## src/rtl/timer_apb_regs.sv

```systemverilog
// timer_apb_regs: APB register block in front of the 8-bit timer counter core.
// Holds TDR (reload/compare data), TCR (control fields) and TSR (sticky
// overflow/underflow flags), and drives the control fields to the counter.
// Build option: define TIMER_APB_WAIT_EN to insert one wait state per transfer.
module timer_apb_regs #(
    parameter int ADDR_W = 8,
    parameter int DATA_W = 8
) (
    input  logic              pclk,
    input  logic              rst,
    input  logic              psel,
    input  logic              penable,
    input  logic              pwrite,
    input  logic [ADDR_W-1:0] paddr,
    input  logic [DATA_W-1:0] pwdata,
    output logic [DATA_W-1:0] prdata,
    output logic              pready,
    output logic              pslverr,
    input  logic              ovf_set,
    input  logic              udf_set,
    output logic [7:0]        tdr_o,
    output logic              load_o,
    output logic              updown_o,
    output logic              en_o,
    output logic [1:0]        cks_o
);

    localparam logic [ADDR_W-1:0] ADDR_TDR = ADDR_W'(0);
    localparam logic [ADDR_W-1:0] ADDR_TCR = ADDR_W'(1);
    localparam logic [ADDR_W-1:0] ADDR_TSR = ADDR_W'(2);
    // Only load (7), updown (5), en (4) and the clock select (1:0) exist in TCR.
    localparam logic [DATA_W-1:0] TCR_MASK = 8'b1011_0011;

    // The state names the bus phase completed on the previous cycle, so the
    // first access cycle is seen while the register still holds SETUP.
`ifdef TIMER_APB_WAIT_EN
    typedef enum logic [1:0] {IDLE, SETUP, WAIT, ACCESS} state_t;
`else
    typedef enum logic [1:0] {IDLE, SETUP, ACCESS} state_t;
`endif

    state_t state_reg;

    logic [DATA_W-1:0] tdr_reg;
    logic [DATA_W-1:0] tcr_reg;
    logic [1:0]        tsr_reg;
    logic [1:0]        flag_set;

    logic access_phase;
    logic sel_tdr;
    logic sel_tcr;
    logic sel_tsr;
    logic addr_err;
    logic wr_commit;

    assign access_phase = psel & penable;

    // pready is decoded from the registered phase plus the live strobes, so a
    // zero-wait transfer completes in its first access cycle.
`ifdef TIMER_APB_WAIT_EN
    assign pready = access_phase & (state_reg == WAIT);
`else
    assign pready = access_phase & (state_reg == SETUP);
`endif

    assign sel_tdr   = (paddr == ADDR_TDR);
    assign sel_tcr   = (paddr == ADDR_TCR);
    assign sel_tsr   = (paddr == ADDR_TSR);
    assign addr_err  = ~(sel_tdr | sel_tcr | sel_tsr);
    assign wr_commit = pready & pwrite;
    assign pslverr   = pready & addr_err;
    assign flag_set  = {udf_set, ovf_set};

    // APB phase tracking; psel+penable straight from IDLE is ignored.
    always_ff @(posedge pclk) begin
        if (rst) begin
            state_reg <= IDLE;
        end else begin
            case (state_reg)
                IDLE: begin
                    if (psel && !penable) state_reg <= SETUP;
                end
                SETUP: begin
                    if (!psel) begin
                        state_reg <= IDLE;
                    end else if (penable) begin
`ifdef TIMER_APB_WAIT_EN
                        state_reg <= WAIT;
`else
                        state_reg <= ACCESS;
`endif
                    end
                end
`ifdef TIMER_APB_WAIT_EN
                WAIT: begin
                    if (access_phase) state_reg <= ACCESS;
                    else              state_reg <= IDLE;
                end
`endif
                ACCESS: begin
                    if (psel && !penable) state_reg <= SETUP;
                    else                  state_reg <= IDLE;
                end
                default: state_reg <= IDLE;
            endcase
        end
    end

    // TDR and TCR capture write data on the commit edge; TCR keeps only its real bits.
    always_ff @(posedge pclk) begin
        if (rst) begin
            tdr_reg <= '0;
            tcr_reg <= '0;
        end else if (wr_commit) begin
            if (sel_tdr) tdr_reg <= pwdata;
            if (sel_tcr) tcr_reg <= pwdata & TCR_MASK;
        end
    end

    // Sticky flags: a counter pulse sets, a written 0 clears, set beats clear.
    generate
        for (genvar gi = 0; gi < 2; gi++) begin : g_tsr
            always_ff @(posedge pclk) begin
                if (rst) begin
                    tsr_reg[gi] <= 1'b0;
                end else if (flag_set[gi]) begin
                    tsr_reg[gi] <= 1'b1;
                end else if (wr_commit && sel_tsr && !pwdata[gi]) begin
                    tsr_reg[gi] <= 1'b0;
                end
            end
        end
    endgenerate

    // Read mux: data only on a completing read, zero otherwise and for holes.
    always_comb begin
        prdata = '0;
        if (pready && !pwrite) begin
            if (sel_tdr)      prdata = tdr_reg;
            else if (sel_tcr) prdata = tcr_reg;
            else if (sel_tsr) prdata = {{(DATA_W-2){1'b0}}, tsr_reg};
        end
    end

    assign tdr_o    = tdr_reg;
    assign load_o   = tcr_reg[7];
    assign updown_o = tcr_reg[5];
    assign en_o     = tcr_reg[4];
    assign cks_o    = tcr_reg[1:0];

endmodule

```

## config.mk

```make
export PLATFORM = ihp-sg13g2
export DESIGN_NAME = timer_apb_regs
export DESIGN_NICKNAME = d
export VERILOG_FILES = /design/src/rtl/timer_apb_regs.sv
export SDC_FILE = /design/constraint.sdc
export NUM_CORES = 1
export LEC_CHECK = 0
export BUFFER_PORTS_ARGS = -buffer_cell sg13g2_buf_2
export CAP_MARGIN = 10
export CORE_MARGIN = 24
export CORE_UTILIZATION = 44
export CTS_CLUSTER_SIZE = 7
export DETAILED_ROUTE_END_ITERATION = 10
export GPL_TIMING_DRIVEN = 0
export HOLD_SLACK_MARGIN = 0.12
export PLACE_DENSITY = 0.83
export SYNTH_ARGS = -nofsm -noshare
export SYNTH_HDL_FRONTEND = slang
export SYNTH_SLANG_ARGS = --single-unit
```

## constraint.sdc

```tcl
create_clock -name pclk -period 1.15 [get_ports pclk]
set_clock_uncertainty 0.1 [all_clocks]
set_input_delay 0.1725 -clock pclk [delete_from_list [all_inputs] [get_ports pclk]]
set_output_delay 0.1725 -clock pclk [all_outputs]
set_load 0.01 [all_outputs]
```

# After elaboration in Yosys (flattened, before gate mapping)
# Cells that the tools add are included.
# op_classes
n_reduce_logical	16
bitwise_logic	7
mux	13
eq_ne	6
# ops
cell	count
two-way mux 8 bit	3
== test 8 x 1 -> 1 bit (second input constant)	1
== test 8 x 2 -> 1 bit (second input constant)	1
logical NOT 8 bit	1
two-way mux 2 bit	4
case mux 2 bit (3 select lines)	1
AND reduction 2 bit	3
logical AND 1 bit	5
two-way mux 1 bit	5
AND 1 bit	4
logical NOT 1 bit	4
nonzero test 2 bit	2
inequality test 3 bit (second input constant)	1
== test 2 x 1 -> 1 bit (second input constant)	1
== test 2 bit (second input constant)	1
logical NOT 2 bit	1
inequality test 2 bit (second input constant)	1
OR 1 bit	2
NOT 1 bit	1
# word_totals
ff_bits	17
elab_cells	47

# Logic depth before layout (Yosys ltp)
# depth
depth_word	7
depth_mapped	5

# Worst setup path before layout
# No wires, ideal clock.
# synth_path
path_kind	input to register
startpoint	input paddr[4]
endpoint	register tdr_reg[0] (netlist: tdr_o[0])
cell_stages	4
t_arrival_ns	0.904
setup_time_ns	0.122
path_slack_ns	0.024
path_cell_list	nor4_2 > nand2_2 > nor3_2 > mux2_1
# synth_via
elab_chain_cells	2
# synth_rtl
item	line	rtl
start, declared	14	input logic [ADDR_W-1:0] paddr,
logical NOT 8 bit	66	assign sel_tdr = (paddr == ADDR_TDR);
AND reduction 2 bit (no line)	--	
end signal, assigned	115	if (sel_tdr) tdr_reg <= pwdata;
end, declared	44	logic [DATA_W-1:0] tdr_reg;
# No other way between the ends.
# A chain may end at the register's enable or synchronous reset.

# Worst setup path in the final report
# layout_path
startpoint	register state_reg[0]
endpoint	output prdata[4]
# layout_via
elab_chain_cells	4
# layout_rtl
item	line	rtl
start, declared	42	state_t state_reg;
start signal, assigned	77	state_reg <= IDLE;
start signal, assigned	81	if (psel && !penable) state_reg <= SETUP;
start signal, assigned	85	state_reg <= IDLE;
== test 2 x 1 -> 1 bit	63	assign pready = access_phase & (state_reg == SETUP);
AND 1 bit	63	
logical AND 1 bit	138	if (pready && !pwrite) begin
two-way mux 8 bit	138	
end, declared	16	output logic [DATA_W-1:0] prdata,
# No other way between the ends.

==> flow_summary.yaml <==
synth:
  synth.ff_latch_count: 17
  yosysSeqAreaShare_pct: 47.3
  post_synth_instance_area_um2: 1760
  synth-warning-count: 1
  post_synth_inst_count: 102
  synth.lib_cells_used.distinct: 22
  syn_avg_cell_area_um2: 17.3
cts:
  tritoncts_num_sinks: 17
  clock_root_buffer: "buf_2"
  clock_tree_from_tritoncts: "built"
  max-clock-path-buffers: 2
  clkLatencyLatePin_ps: 190
  cts_buffers: 5
  clk_pin_slew_ps: 60
  clock_tree.htree_level_count: 2
floorplanning:
  die_width_um: 111
  die-area_um2: 12400
  tapcell.inserted: 0
  core-area_um2: 3800
  floorplan.rows: 16
  effective_utilization_at_floorplan_pct: 46.3
  io_pins: 46
  die_h_um: 111
setup_path:
  timing.critical_path.max_delay_family: "simple AND/OR/NAND/NOR gates"
  worst_setup_ep_type: "output port"
  timing.critical_path.cells: "nand4_1 > buf_2 > or4_2 > nor2_2 > buf_2"
  worst-endpoint-required_ps: 880
  critical-path-max-stage-delay_ps: 290
  critPathSlowestCell: "or4_2"
  ws_path_type: "flip-flop to output port"
  worst-endpoint-arrival_ps: 1050
  cp_max_fo: 3
  path_buf_inv: 2
  cp-start-kind: "flip-flop"
  crit_path_frequent_cell: "buf_2"
pwr:
  ir_worst_vdd_v: 0.00407
  cellPowerDensity_nw_per_um2: 434
  internal_power_uw: 944
  seq_power_share_pct: 70.7
  combinational_group_share_of_total_power_pct: 8.5
  power_leakage_uw: 0.0927
  p_total_uw: 1140
  power.switching_fraction_pct: 16.9
  power_switching_uw: 192
  share_clk_of_total_power_pct: 20.8
status:
  failed_checks: "setup timing"
  outcome: "finished, violations left"
placed_design:
  postPlaceCellArea_um2: 2300
  placer_congestion: 0.562
  dpl.hpwl_mm: 3.77
  dp.cells: 165
  port_buffers: 45
detailed_routing:
  detail_route.wirelength.metal2_mm: 2.89
  antenna_left: 0
  dr_wl_metal4_um: 192
  drtIter0Drc: 83
  viasPerCell: 5.38
  via_count: 1027
  detailroute.wirelength.metal3_mm: 1.90
  first_pass_iters: 4
  finalWirelength_mm: 4.99
  drc_violations_left: 0
  routedWlPerCell_um: 26.1
global_route:
  globalRoute.busiestLayer: "Metal2"
  globalRoutemetal3Util_pct: 7.31
  use_metal4_pct: 0
  overall_routing_resource_usage_pct: 5.66
  grt_antenna_before_repair: 0
  grt.overflow.total: 0
  global_route.usage.metal2_pct: 16.5
  grt_max_degree: 9
  grt_pass1_wl_mm: 7.29
  vias_in_the_first_global_route: 1022
layout:
  final-seq-area_um2: 836
  synthToLayoutAreaGrowth_pct: 48.9
  finish.instance_area_um2: 2620
  num_antenna_cells: 0
  largest_reg_flops: 8
  multi_input_area_um2: 902
  finish.cell_count_without_fillers: 191
  finish.net_count: 213
  mostFrequentLayoutCell: "buf_2"
  n_fill_cell: 177
  mostFrequentLayoutCells: "buf_2 (55), nor2b_1 (22), tiehi (17)"
  post_route_cells_drive_above_1_share_pct: 37.7
timing:
  final_layout_setup_total_negative_slack_ps: -2690
  finalCriticalPeriod_ps: 1320
  fmax_mhz: 757
  timing.final.max_slew_violations: 0
  finalHoldViolations: 0
  timing.final.crit_share_pct: 115
  maxSlewHeadroom_pct: 92.0
  fin_ws_ps: -172
  setup_viol_count_final: 23
  fanout_violations: 0
  grt_setup_unrepaired: "true"
  worst_pin_slew_ps: 200
worst_hold_path:
  worst_hold_path_type: "input port to flip-flop"
run:
  maxCapViolCount: 0
## through the flow
stage	util [%]	setup slack (ps)	hold slack, ps
floorplan	-	24.0	146
detailed placement	60.4	-261	177
global route	68.9	-264	125
global placement	60.1	-209	156
CTS	68.8	-160	133
finish	68.9	-172	135
## cell families after synthesis
logic type,count (synthesis),share of synthesized area [%]
flip-flops,17,47.3
multiplexers,15,15.5
other,1,0.412
AO/OA/AOI/OAI,11,6.08
AND/OR/NAND/NOR,51,28.2
buffers and inverters,7,2.47
## worst register-to-register path: cells and delay by family, from the launching register on
kind                   cells  stage delay, ps
muxes                      1             160
DFF                        1             200
and+or+nand+nor            2             210
buffers and inverters      5             470
## layer usage
metal   share of wire, %  up-vias
Metal5              0.12        -
Metal4               3.9        2
Metal3                38       44
Metal2                58      462
Metal1                 -      519
## layout make-up
class                           count  share of cell area (%)
Tie cell                           17                    4.71
Inverter                            4                   0.970
Buffer                              3                   0.900
Multi-Input combinational cell     77                    34.4
Clock inverter                      3                   0.623
Timing Repair Buffer               65                    24.7
Clock buffer                        5                    1.73
Sequential cell                    17                    31.9
## path summary, 6_finish.rpt
kind                                    from      endpoint  slack [ps]  cells after the start
worst max register to register  state_reg[0]      tdr_o[4]        -100                      8
worst max-delay path            state_reg[0]     prdata[4]        -170                      5
worst min register to register  state_reg[0]  state_reg[0]         190                      1
worst min-delay path               pwdata[3]      tdr_o[3]         130                      3
## synthesized netlist by cell type, drive strengths merged
master,count,area [um2]
nor3,4,50.8
nor2,8,58.1
nand3,1,9.07
a21o,1,12.7
nand3b,1,12.7
nor2b,24,218
mux2,15,272
and3,3,38.1
nor4,1,21.8
dfrbpq,17,833
a21oi,6,54.4
a22oi,2,21.7
nand4,1,10.9
or4,1,16.3
nand2,3,25.4
buf,3,21.8
o21ai,2,18.1
inv,4,21.8
and2,4,36.3
tiehi,1,7.26
## power by group through the flow
stage / clock network [uW] / logic [uW] / registers [uW]
global route: 268 / 104 / 802
global placement: 0 / 72.2 / 816
CTS: 239 / 92.3 / 803
finish: 237 / 96.1 / 803
floorplan: 0 / 35.3 / 815
detailed placement: 0 / 77.1 / 816
## what timing repair did
action,4_1_cts,5_1_grt
setup buffers,12,0
endpoints found under the setup margin,22,25
hold buffers,6,0
resized for setup,11,3
hold endpoints to repair,3,0
pin swaps,9,6
Power figures use the tool's default switching activity.
